[src/rtl/acsu_pipe.sv]
// Viterbi add-compare-select stage: one trellis step per accepted branch-metric vector,
// saturating adds, tie-to-p0 selection and MSB-clearing renormalisation of path metrics.
module acsu_pipe #(
    parameter int unsigned NUM_ST  = 4,
    parameter int unsigned BM_W    = 2,
    parameter int unsigned PM_W    = 8,
    parameter int unsigned INIT_PM = 64,
    parameter int unsigned ST_W    = $clog2(NUM_ST)
) (
    input  logic                     clk_i,
    input  logic                     rst_ni,
    input  logic                     start_i,
    input  logic                     valid_i,
    input  logic [2*NUM_ST*BM_W-1:0] bm_i,
    output logic                     valid_o,
    output logic [NUM_ST-1:0]        dec_bits_o,
    output logic [NUM_ST*PM_W-1:0]   pm_o,
    output logic [ST_W-1:0]          best_state_o,
    output logic                     norm_o
);
    localparam int unsigned HALF = NUM_ST / 2;

    typedef logic [NUM_ST-1:0][PM_W-1:0] pm_vec_t;

    pm_vec_t                       pm_q, pm_init, pm_in, pm_sel, pm_d;
    logic [NUM_ST-1:0][PM_W:0]     c0, c1;
    logic [2*NUM_ST-1:0][BM_W-1:0] bm;
    logic [NUM_ST-1:0]             dec_d, dec_q, msb;
    logic [ST_W-1:0]               best_d, best_q;
    logic                          norm_d, norm_q, valid_q;

    assign bm = bm_i;

    always_comb begin
        for (int s = 0; s < NUM_ST; s++) begin
            pm_init[s] = (s == 0) ? '0 : PM_W'(INIT_PM);
        end
    end

    // A start pulse coinciding with a step feeds the init vector straight into the adders.
    assign pm_in = start_i ? pm_init : pm_q;

    always_comb begin
        for (int s = 0; s < NUM_ST; s++) begin
            c0[s] = {1'b0, pm_in[2*(s%HALF)]}   + (PM_W+1)'(bm[2*s]);
            c1[s] = {1'b0, pm_in[2*(s%HALF)+1]} + (PM_W+1)'(bm[2*s+1]);
            if (c0[s][PM_W]) c0[s] = {1'b0, {PM_W{1'b1}}};
            if (c1[s][PM_W]) c1[s] = {1'b0, {PM_W{1'b1}}};
            if (c1[s] < c0[s]) begin
                pm_sel[s] = c1[s][PM_W-1:0];
                dec_d[s]  = 1'b1;
            end else begin
                pm_sel[s] = c0[s][PM_W-1:0];
                dec_d[s]  = 1'b0;
            end
            msb[s] = pm_sel[s][PM_W-1];
        end
    end

    assign norm_d = &msb;

    always_comb begin
        for (int s = 0; s < NUM_ST; s++) begin
            pm_d[s] = norm_d ? {1'b0, pm_sel[s][PM_W-2:0]} : pm_sel[s];
        end
    end

    // Strict less-than keeps the lowest index on ties.
    always_comb begin
        best_d = '0;
        for (int s = 1; s < NUM_ST; s++) begin
            if (pm_d[s] < pm_d[best_d]) best_d = ST_W'(s);
        end
    end

    always_ff @(posedge clk_i or negedge rst_ni) begin
        if (!rst_ni) begin
            for (int s = 0; s < NUM_ST; s++) begin
                pm_q[s] <= (s == 0) ? '0 : PM_W'(INIT_PM);
            end
            dec_q   <= '0;
            best_q  <= '0;
            norm_q  <= 1'b0;
            valid_q <= 1'b0;
        end else begin
            valid_q <= valid_i;
            if (valid_i) begin
                pm_q   <= pm_d;
                dec_q  <= dec_d;
                best_q <= best_d;
                norm_q <= norm_d;
            end else if (start_i) begin
                pm_q <= pm_init;
            end
        end
    end

    assign valid_o      = valid_q;
    assign dec_bits_o   = dec_q;
    assign pm_o         = pm_q;
    assign best_state_o = best_q;
    assign norm_o       = norm_q;

endmodule
[config.mk]
export PLATFORM = ihp-sg13g2
export DESIGN_NAME = acsu_pipe
export DESIGN_NICKNAME = d
export VERILOG_FILES = /design/src/rtl/acsu_pipe.sv
export SDC_FILE = /design/constraint.sdc
export NUM_CORES = 1
export LEC_CHECK = 0
export ABC_AREA = 1
export ABC_CLOCK_PERIOD_IN_PS = 9700
export BUFFER_PORTS_ARGS = -buffer_cell sg13g2_buf_2
export CORE_MARGIN = 18
export CORE_UTILIZATION = 30
export DETAILED_ROUTE_END_ITERATION = 10
export PLACE_DENSITY_LB_ADDON = 0.2
export SYNTH_ARGS = -nofsm -noshare
export SYNTH_HDL_FRONTEND = slang
export SYNTH_SLANG_ARGS = --single-unit
[constraint.sdc]
create_clock -name clk_i -period 9.7 [get_ports clk_i]
set_clock_uncertainty 0.15 [all_clocks]
set_input_delay 0.97 -clock clk_i [delete_from_list [all_inputs] [get_ports clk_i]]
set_output_delay 0.97 -clock clk_i [all_outputs]
set_load 0.02 [all_outputs]
After elaboration in Yosys (flattened, before gate mapping). Index checks and enable logic that the tools add are counted.

Register bits after elaboration: 40. Input bits: 20. Output and inout bits: 40. Logic and storage cells: 55.

Add/sub/neg operators: 8. $lt $le $gt $ge: 9. Multiplexer cells: 29. Reductions and logical operators: 1.

Operators by type and width (number): $mux W8 (18); $add A8 B2 Y9 (8); $mux W32 (2); $lt A9 B9 Y1 (4); $bmux W8 S2 (2); $lt A8 B8 Y1 (3); $lt A2 B3 Y1 const B (2); $mux W1 (5); $mux W2 (2); $reduce_and A4 Y1 (1).

Longest topological paths before layout. Gate-level depths: netlist of run 1.

Depth after elaboration: 17. Depth in mapped cells: 55. Gate-level depth less buffers: 54.

Worst setup path before layout of run 1. OpenSTA, ideal clock, no wires.

Kind: input port to flip-flop. Start point: input port start_i. End point: register best_q[1] (netlist: best_state_o[1]). Arrival time: 3.934 ns. Slack: 5.494 ns. Stages on the path: 49. Buffers on the path: 4. Cell sequence: inv_8 buf_16 nand2_2 nor2_2 a21oi_2 nor3_2 nand3_1 nand2_2 nor2_1 nor3_1 nand2_1 nand2_2 nand2_2 nand2_2 nand2_2 buf_4 o21ai_1 nor2_1 (+13 left out) nor2b_1 nand2_1 nand2_1 nand2_1 nand2_1 nand2_2 nand2_2 nand2_2 buf_8 o21ai_1 nor2_1 nor2_2 nand2_2 nand2_2 nand2_2 nand2_2 nand2_1 a21oi_2.

Cells in the longest elaborated chain, start to end: 17. Elaborated cells between the ends (all ways): 40. Those cells by class: add/sub: 8; order compare: 7; mux: 24; reduce/logical: 1.

Ends and longest elaborated chain: start, declared (line 12) `input logic start_i,`; $mux W32 (*); $add A8 B2 Y9 (on tied branches) (line 46, 45); $mux W8 (on tied branches) (line 48, 47); $lt A9 B9 Y1 (line 49) `if (c1[s] < c0[s]) begin`; $mux W8 (line 49); $reduce_and A4 Y1 (line 60) `assign norm_d = &msb;`; $mux W8 (line 64) `pm_d[s] = norm_d ? {1'b0, pm_sel[s][PM_W-2:0]} : pm_sel[s];`; $lt A8 B8 Y1 (line 72) `if (pm_d[s] < pm_d[best_d]) best_d = ST_W'(s);`; $mux W1 (line 72); $bmux W8 S2 (line 72); $mux W8 (implied by the code) (line 72); $lt A8 B8 Y1 (line 72); $mux W2 (line 72); $bmux W8 S2 (line 72); $mux W8 (implied by the code) (line 72); $lt A8 B8 Y1 (line 72); $mux W2 (*) (line 72); end signal, assigned (line 90) `best_q <= best_d;`; end, declared (line 29) `logic [ST_W-1:0] best_d, best_q;`.

Every way passes the cells marked *; elsewhere a longest branch is shown, timed or not. The select of a mux whose other input is x is not followed. A chain may end at the register's enable or synchronous reset.

Worst setup path after layout of run 1. Same ends and word-level chain as after synthesis.

==> results of run 1 <==
[where the power goes]
group,total (mW),internal [mW],switching (mW)
Combinational,0.396,0.140,0.256
Sequential,0.278,0.265,0.0131
Clock,0.117,0.0681,0.0480
[worst max-delay path by stage]
stage / from / end / slack, ns / cells after the start
after CTS: start_i / best_state_o[1] / 4.11 / 47
final: start_i / best_state_o[1] / 4.11 / 49
after global placement: start_i / best_state_o[1] / 3.99 / 47
after floorplan: start_i / best_state_o[1] / 5.49 / 49
after detailed placement: start_i / best_state_o[1] / 3.94 / 47
after global routing: start_i / best_state_o[1] / 3.59 / 49
[state kept, by name, summed over array words and instances (netlist names)]
name and flops:
pm_o 32, best_state_o 2, norm_o 1, valid_o 1
dec_bits_o 4
[cells by family (layout without fill, tap and decap cells)]
kind of cell	Yosys count	in the layout	synth area share
muxes	4	4	0.00908
and+or+nand+nor	409	409	0.414
buffers and inverters	132	210	0.107
DFF	40	40	0.245
AOI/OAI and AO/OA	152	152	0.184
xor gates and xnor gates	22	22	0.0400
[metal layers]
| layer | wire length [µm] | vias to the layer above | global-route usage | part of all wire |
|---|---|---|---|---|
| Metal1 | - | 2574 | - | - |
| Metal2 | 9590 | 2175 | 0.152 | 0.50 |
| Metal3 | 9550 | 46 | 0.121 | 0.49 |
| Metal4 | 211 | 2 | 0 | 0.011 |
| Metal5 | 2 | - | 0 | 0.00010 |
[stage by stage]
step           setup slack, ns  cell area [µm²]  hold WS [ns]  total power [mW]
2_1_floorplan             5.49             7990         0.183             0.589
3_3_place_gp              3.99             8510         0.138             0.679
3_5_place_dp              3.94             8510         0.140             0.676
4_1_cts                   4.11             8730         0.156             0.797
5_1_grt                   3.59             8730         0.177             0.856
6_report                  4.11             8730         0.152             0.790
[synthesized netlist by cell type (13+ instances only)]
cell type	instances
nand2_2	35
buf_1	13
a22oi_1	18
a21oi_1	67
nand2b_1	19
inv_1	111
nor2_1	138
xnor2_1	20
nor2b_1	16
nand3_1	25
nand2_1	156
o21ai_1	53
dfrbpq_1	40
[placed cells by master (no fill, tap or decap), types with 2 or more instances in the layout]
master	netlist	final
nand2_1	156	156
nor2_1	138	138
inv_1	111	111
a21oi_1	67	67
buf_2	1	59
o21ai_1	53	53
dfrbpq_1	40	40
nand2_2	35	35
buf_1	13	29
nand3_1	25	25
xnor2_1	20	20
nand2b_1	19	19
a22oi_1	18	18
nor2b_1	16	16
buf_8	2	9
a21oi_2	7	7
nor2_2	7	7
a21o_1	7	7
mux2_1	4	4
nor3_2	3	3
nor3_1	3	3
nor2b_2	2	2
nor4_2	2	2
xor2_1	2	2
[final cells by class]
type / count / area share
Inverter: 113 / 0.0722
Sequential cell: 40 / 0.225
Timing Repair Buffer: 88 / 0.0855
Clock buffer: 9 / 0.0243
Multi-Input combinational cell: 587 / 0.593
[critical path, delay by kind of cell]
| family | cells | cell delay, ns |
|---|---|---|
| and+or+nand+nor | 35 | 2.44 |
| buffers and inverters | 8 | 1.15 |
| AOI/OAI and AO/OA | 6 | 0.92 |
==> out/qor.yml, run 1 <==
cp-start-kind: "primary input"
yosysTopAreaCell: "dfrbpq_1"
drive_gt1_frac: 0.151
fanout_violations: 0
cts_max_level: 3
cts_setup_buffers: 0
port-buffer-count: 59
clkTransAtPathRegs_ns: 0.03
fp-row-count: 42
dieArea_um2: 39700
rsz0062_at_grt: "no"
setup_viol: 0
dr.pass1.iters: 4
grt_max_degree: 9
leakage_nw: 1080
final_antenna_net_count: 0
core_area_um2: 25800
routabilityCongestion: 0.483
hold_class: "reg2reg"
dp_hpwl_um: 16300
synth_fp_nets: 779
final_nets: 859
post_drt_via_cell_ratio: 5.73
tightest_slew_ns: 0.444
crit_slowest_cell: "o21ai_1"
cp_data_arrival_time_ns: 5.50
start_util: 0.309
slew_headroom: 0.823
finalSetupTns_ns: 0
antenna_found_initial: 0
maxCapViolCount: 0
area_growth_pct: 9.17
synth_seq_area_share: 0.245
vias: 4797
ctsHoldBuffers: 0
grt.overflow.total: 0
reg2regPathDepth: 45
tap_cells: 0
post-route-util: 0.338
min_to: "dec_bits_o[0]"
drc: 0
period_share: 0.576
synth_cells: 759
min_path_cells: 2
slowest_delay_ns: 0.30
grt_usage: 0.0674
ys_ff_latch: 40
cpMostUsedCell: "nand2_2"
cts_buffers: 9
ctsResizeCount: 0
multi_input_area_um2: 5180
grt_pass1_wl_um: 30500
max_freq_mhz: 179
die_h_um: 199
synth.top_cell.area_share: 0.245
n_antenna_cell: 0
io-pin-count: 60
wl_per_cell_um: 23.1
slew_violations: 0
end_kind: "register"
synthFlopType: "dfrbpq_1"
dp_cells: 828
fillCellCount: 1844
peakVddDrop_v: 0.00266
drt_iter0_drc: 167
cts_tree: "built"
die_w_um: 199
crit_type: "in2reg"
yosysWarnings: 1
outcome: "completed"
power_density_nw_per_um2: 90.6
drt-total-wl_um: 19300
hp-start: "dec_bits_o[0]"
syn_area_um2: 7990
critical_path.reg2reg.endpoint: "best_state_o[1]"
r2r_slack_ns: 5.38
instances_no_fill: 837
avgSynthCellArea_um2: 10.5
worstPathMaxFanout: 8
clockBufferDepth: 2
cts_sinks: 40
root_buffer: "buf_8"
synthDistinctLibCells: 31
final_hold_viol_count: 0
period_needed_ns: 5.59
grt_pass1_vias: 4964
synth.area.top_cells: "dfrbpq_1, nand2_1, nor2_1"
reg2reg_from: "pm_o[24]"
required_ns: 9.61
clkLatencyLatePin_ns: 0.18
register_area_um2: 1960
Note: power is estimated with default switching activity, not from simulation.
==> run 2: changes to the inputs <==
--- a/config.mk
+++ b/config.mk
@@ -5,8 +5,8 @@
 export SDC_FILE = /design/constraint.sdc
 export NUM_CORES = 1
 export LEC_CHECK = 0
-export ABC_AREA = 1
-export ABC_CLOCK_PERIOD_IN_PS = 9700
+export ABC_AREA = 0
+export ABC_CLOCK_PERIOD_IN_PS = 4500
 export BUFFER_PORTS_ARGS = -buffer_cell sg13g2_buf_2
 export CORE_MARGIN = 18
 export CORE_UTILIZATION = 30
==> constraint.sdc (replaced) <==
create_clock -name clk_i -period 4.5 [get_ports clk_i]
set_clock_uncertainty 0.15 [all_clocks]
set_input_delay 0.45 -clock clk_i [delete_from_list [all_inputs] [get_ports clk_i]]
set_output_delay 0.45 -clock clk_i [all_outputs]
set_load 0.02 [all_outputs]
==> out/qor.yml, run 2 <==
outcome: "completed"
hp-start: "dec_bits_o[3]"
cp_data_arrival_time_ns: 4.03
period_needed_ns: 4.14
hold_slack_ns: 0.145
final_common_cell: "nand2_1"
reg2reg_from: "pm_o[29]"
cts_sinks: 40
grt_pass1_vias: 6301
port-buffer-count: 59
setup_viol: 0
cts_tree: "built"
avgSynthCellArea_um2: 11.6
hold_class: "reg2reg"
slew_violations: 0
die_w_um: 218
r2r_slack_ns: 0.48
routabilityCongestion: 0.484
drt_iter0_drc: 285
switching_share: 0.349
grt_pass1_wl_um: 40800
synth.area.top_cells: "dfrbpq_1, o21ai_1, mux2_1"
cts_buffers: 9
fillCellCount: 2270
yosysWarnings: 1
synth_cells: 860
pwr-share-seq: 0.405
synthFlopType: "dfrbpq_1"
cts_max_level: 3
end_kind: "register"
worstPathMaxFanout: 8
crit_type: "in2reg"
start_util: 0.308
root_buffer: "buf_8"
post_drt_via_cell_ratio: 6.68
max_freq_mhz: 242
area_growth_pct: 5.90
drt-total-wl_um: 26400
fp-row-count: 47
slowest_delay_ns: 0.28
syn_area_um2: 9940
antenna_found_initial: 0
maxCapViolCount: 0
dieArea_um2: 47500
dp_hpwl_um: 21500
n_antenna_cell: 0
min_to: "dec_bits_o[3]"
grt_usage: 0.0735
cp-start-kind: "primary input"
synth.top_cell.area_share: 0.197
pwr-share-clk: 0.187
stdcell_area_um2: 10500
clkLatencyLatePin_ns: 0.18
peakVddDrop_v: 0.00342
io-pin-count: 60
die_h_um: 218
final_antenna_net_count: 0
tap_cells: 0
grt_max_degree: 9
largest_reg_flops: 32
synth_fp_nets: 880
crit_slowest_cell: "nor3_1"
power.total_mw: 1.39
slew_headroom: 0.782
grt.overflow.total: 0
synth_commonest_cells: "nand2_1, o21ai_1, a21oi_1"
vias: 6137
p_comb_frac: 0.407
power_switching_mw: 0.484
synth_seq_area_share: 0.197
min_path_cells: 2
dr.pass1.iters: 4
p_int_mw: 0.902
synthDistinctLibCells: 35
cpMostUsedCell: "a221oi_1"
wl_per_cell_um: 28.7
rsz0062_at_grt: "no"
final_hold_viol_count: 0
fanout_violations: 0
clockBufferDepth: 2
reg2regPathDepth: 21
drive_gt1_frac: 0.0958
final_nets: 941
period_share: 0.920
ys_ff_latch: 40
clkTransAtPathRegs_ns: 0.03
drc: 0
core_area_um2: 32200
yosysTopAreaCell: "dfrbpq_1"
tightest_slew_ns: 0.546
critical_path.reg2reg.endpoint: "best_state_o[0]"
leakage_nw: 1380
power_density_nw_per_um2: 132
required_ns: 4.39
synth.most_common_cell: "nand2_1"
dpl-instance-area_um2: 10300
final_cell_mix: "nand2_1, o21ai_1, a21oi_1, buf_2, nor2_1"
path_cells: "buf_2 > nand3b_1 > nor3_1 > nor4_1 > nor3_1 > a22oi_1 > a221oi_1 > a221oi_1 > buf_2 > buf_8 > mux2_1 > nand2_1 > a221oi_1 > or4_2 > buf_1 > nand3_1 > nand3_1 > nand4_1 > o21ai_1 > nand2_2 > a221oi_1 > nand3_1"
[run 2: cell count changes in the layout (fill, tap and decap cells not counted), moves of 16 or more]
cell,previous run,this run
nor2_1,138,61
inv_1,111,54
nand2_1,156,104
o21ai_1,53,101
mux2_1,4,42
nand2_2,35,3
buf_1,29,58
a21o_1,7,30
a221oi_1,0,20
nor3_1,3,23
nand3_1,25,44
and2_1,1,19
nand4_1,1,17
[run 2: logic make-up after synthesis]
group | count (synthesis) | synth area share
simple gates | 388 | 0.354
compound gates | 243 | 0.247
flops | 40 | 0.197
xor+xnor | 18 | 0.0263
buf+inv | 129 | 0.0989
mux | 42 | 0.0767
[run 2: layer usage]
layer / up-vias / part of all wire / routed length [µm] / GRT usage
Metal2: 2880 / 0.47 / 12300 / 0.163
Metal4: 2 / 0.025 / 656 / 0
Metal5: - / 0.0029 / 76 / 0
Metal3: 86 / 0.50 / 13300 / 0.134
Metal1: 3169 / - / - / -
[run 2: final cells by class]
| class | count | area, µm² | area share |
|---|---|---|---|
| clock buffers | 9 | 212 | 0.0202 |
| repair buffers | 125 | 1060 | 0.101 |
| inverters | 54 | 294 | 0.0279 |
| flip-flops and latches | 40 | 1960 | 0.186 |
| multi-input cells | 691 | 7000 | 0.665 |
[run 2: power groups by stage]
stage	registers (mW)	logic, mW	clock network, mW
final	0.562	0.565	0.260
after global routing	0.567	0.629	0.280
after CTS	0.563	0.559	0.266
after detailed placement	0.567	0.554	0
after global placement	0.569	0.556	0
after floorplan	0.572	0.416	0
[run 2: stage by stage]
step | instances | worst slack [ns] | util | setup TNS [ns]
2_1_floorplan | 860 | 0.905 | - | 0
3_3_place_gp | 907 | 0.00482 | 0.318 | 0
3_5_place_dp | 907 | -0.0237 | 0.318 | -0.0237
4_1_cts | 916 | 0.146 | 0.325 | 0
5_1_grt | 919 | 0.0433 | 0.327 | 0
6_report | 919 | 0.359 | 0.327 | 0
[run 2: how the worst max path moves through the flow]
| stage | start | endpoint | slack [ns] | cells past startpoint |
|---|---|---|---|---|
| after floorplan | bm_i[3] | best_state_o[0] | 0.91 | 23 |
| after global placement | start_i | best_state_o[0] | 0.005 | 21 |
| after detailed placement | start_i | best_state_o[0] | -0.02 | 20 |
| after CTS | start_i | best_state_o[0] | 0.15 | 20 |
| after global routing | start_i | best_state_o[0] | 0.04 | 22 |
| final | start_i | best_state_o[0] | 0.36 | 22 |
[run 2: worst max-delay path, delay by kind of cell]
family / cells / cell delay (ns)
AND/OR/NAND/NOR: 11 / 1.78
buffers and inverters: 4 / 0.48
AO/OA/AOI/OAI: 6 / 1.13
multiplexers: 1 / 0.21
[run 2: what timing repair did]
action,CTS,global route
gates resized for setup,0,0
hold endpoints to repair,0,0
setup endpoints to repair,0,2
setup buffers,0,3
hold buffers,0,0
==> run 3: changes to the inputs <==
--- a/config.mk
+++ b/config.mk
@@ -6,10 +6,11 @@
 export NUM_CORES = 1
 export LEC_CHECK = 0
 export ABC_AREA = 0
-export ABC_CLOCK_PERIOD_IN_PS = 4500
+export ABC_CLOCK_PERIOD_IN_PS = 4200
 export BUFFER_PORTS_ARGS = -buffer_cell sg13g2_buf_2
 export CORE_MARGIN = 18
 export CORE_UTILIZATION = 30
+export CTS_BUF_LIST = sg13g2_buf_16
 export DETAILED_ROUTE_END_ITERATION = 10
 export PLACE_DENSITY_LB_ADDON = 0.2
 export SYNTH_ARGS = -nofsm -noshare
==> constraint.sdc (replaced) <==
create_clock -name clk_i -period 4.2 [get_ports clk_i]
set_clock_uncertainty 0.15 [all_clocks]
set_input_delay 0.42 -clock clk_i [delete_from_list [all_inputs] [get_ports clk_i]]
set_output_delay 0.42 -clock clk_i [all_outputs]
set_load 0.02 [all_outputs]
==> out/qor.yml, run 3 (synthesized netlist as in run 2, its figures left out) <==
outcome: "completed"
peakVddDrop_v: 0.00406
final_cell_mix: "nand2_1, o21ai_1, a21oi_1, buf_1, buf_2"
dp_hpwl_um: 21900
min_path_cells: 2
finalSetupTns_ns: 0
clkLatencyLatePin_ns: 0.17
drc: 0
p_comb_frac: 0.363
multi_input_area_um2: 7010
register_area_um2: 1960
clkTransAtPathRegs_ns: 0.02
reg2regPathDepth: 20
drt_iter0_drc: 323
timing.final.ws_setup_ns: 0.276
cp-start-kind: "primary input"
largest_reg_flops: 32
p_int_mw: 1.12
io-pin-count: 60
grt_pass1_vias: 6348
post_drt_via_cell_ratio: 6.66
cts_sinks: 40
worstPathMaxFanout: 8
maxCapViolCount: 0
start_util: 0.308
routabilityCongestion: 0.473
core_area_um2: 32200
pwr-share-clk: 0.275
period_share: 0.934
cts_buffers: 9
cts_max_level: 3
grt_max_degree: 9
final_hold_viol_count: 0
antenna_found_initial: 0
crit_type: "in2reg"
end_kind: "register"
dr.pass1.iters: 4
tap_cells: 0
slew_violations: 0
switching_share: 0.329
tightest_slew_ns: 0.469
slew_headroom: 0.813
clockBufferDepth: 2
fanout_violations: 0
hold_class: "reg2reg"
period_needed_ns: 3.92
cts_tree: "built"
fp-row-count: 47
drive_gt1_frac: 0.0946
leakage_nw: 1360
pre_cts_ws_ns: 0.137
pwr-share-seq: 0.362
n_antenna_cell: 0
required_ns: 4.09
cp_data_arrival_time_ns: 3.81
root_buffer: "buf_16"
die_w_um: 218
final_antenna_net_count: 0
drt-total-wl_um: 26600
rsz0062_at_grt: "no"
power_switching_mw: 0.548
power_density_nw_per_um2: 155
final_nets: 952
grt_usage: 0.0742
grt_pass1_wl_um: 41100
max_freq_mhz: 255
dieArea_um2: 47500
die_h_um: 218
setup_viol: 0
grt.overflow.total: 0
fillCellCount: 2256
wl_per_cell_um: 28.7
final_common_cell: "nand2_1"
vias: 6191
area_growth_pct: 8.43
port-buffer-count: 59
## run 3: changes by cell type in the layout (fill, tap and decap cells not counted), sizes merged
cell,change
buf,+11
## run 3: final timing paths
path / end / slack (ns) / start
setup / recovery: best_state_o[0] / 0.28 / start_i
hold / removal: dec_bits_o[2] / 0.15 / dec_bits_o[2]
setup reg to reg: best_state_o[0] / 0.36 / pm_o[9]
hold reg to reg: dec_bits_o[2] / 0.15 / dec_bits_o[2]
max in group asynchronous: pm_o[29] / 2.63 / rst_ni
min in group asynchronous: pm_o[3] / 0.38 / rst_ni
## run 3: power by group through the flow
stage	logic, mW	clock network (mW)	registers [mW]
4_1_cts	0.604	0.466	0.605
5_1_grt	0.672	0.483	0.610
6_report	0.606	0.459	0.604
2_1_floorplan	0.445	0	0.613
3_3_place_gp	0.603	0	0.610
3_5_place_dp	0.599	0	0.609
## run 3: final cells by class
| type | count | share of cell area |
|---|---|---|
| Timing Repair Buffer | 136 | 0.103 |
| Inverter | 54 | 0.0273 |
| Clock buffer | 9 | 0.0379 |
| Sequential cell | 40 | 0.182 |
| Multi-Input combinational cell | 691 | 0.651 |
## run 3: metal layers
layer,routed length (µm),GRT usage
Metal5,0,0
Metal4,485,0
Metal3,13700,0.137
Metal2,12500,0.162
## run 3: metrics by stage
step	cell area, µm²	hold slack (ns)	util	power (mW)	cells
2_1_floorplan	9940	0.185	-	1.06	860
3_3_place_gp	10300	0.136	0.321	1.21	919
3_5_place_dp	10300	0.140	0.321	1.21	919
4_1_cts	10700	0.152	0.333	1.68	928
5_1_grt	10800	0.169	0.334	1.77	930
6_report	10800	0.147	0.334	1.67	930
## run 3: what timing repair did
item,in CTS,in global routing
hold buffers,0,0
resized for setup,0,3
setup endpoints to repair,0,2
setup buffers,0,2
## run 3: critical path: stages
cell	delay (ns)
buf_2	0.11
buf_1	0.17
nand2b_1	0.17
nor3_2	0.21
nand2_1	0.11
mux2_1	0.19
a221oi_1	0.24
and2_1	0.13
a221oi_1	0.07
buf_2	0.16
mux2_1	0.23
nor2_1	0.07
a221oi_1	0.23
or4_2	0.22
buf_1	0.13
nand3_1	0.14
nand3_1	0.07
nand4_1	0.13
o21ai_1	0.23
nand2_2	0.11
a221oi_1	0.16
nand3_1	0.10
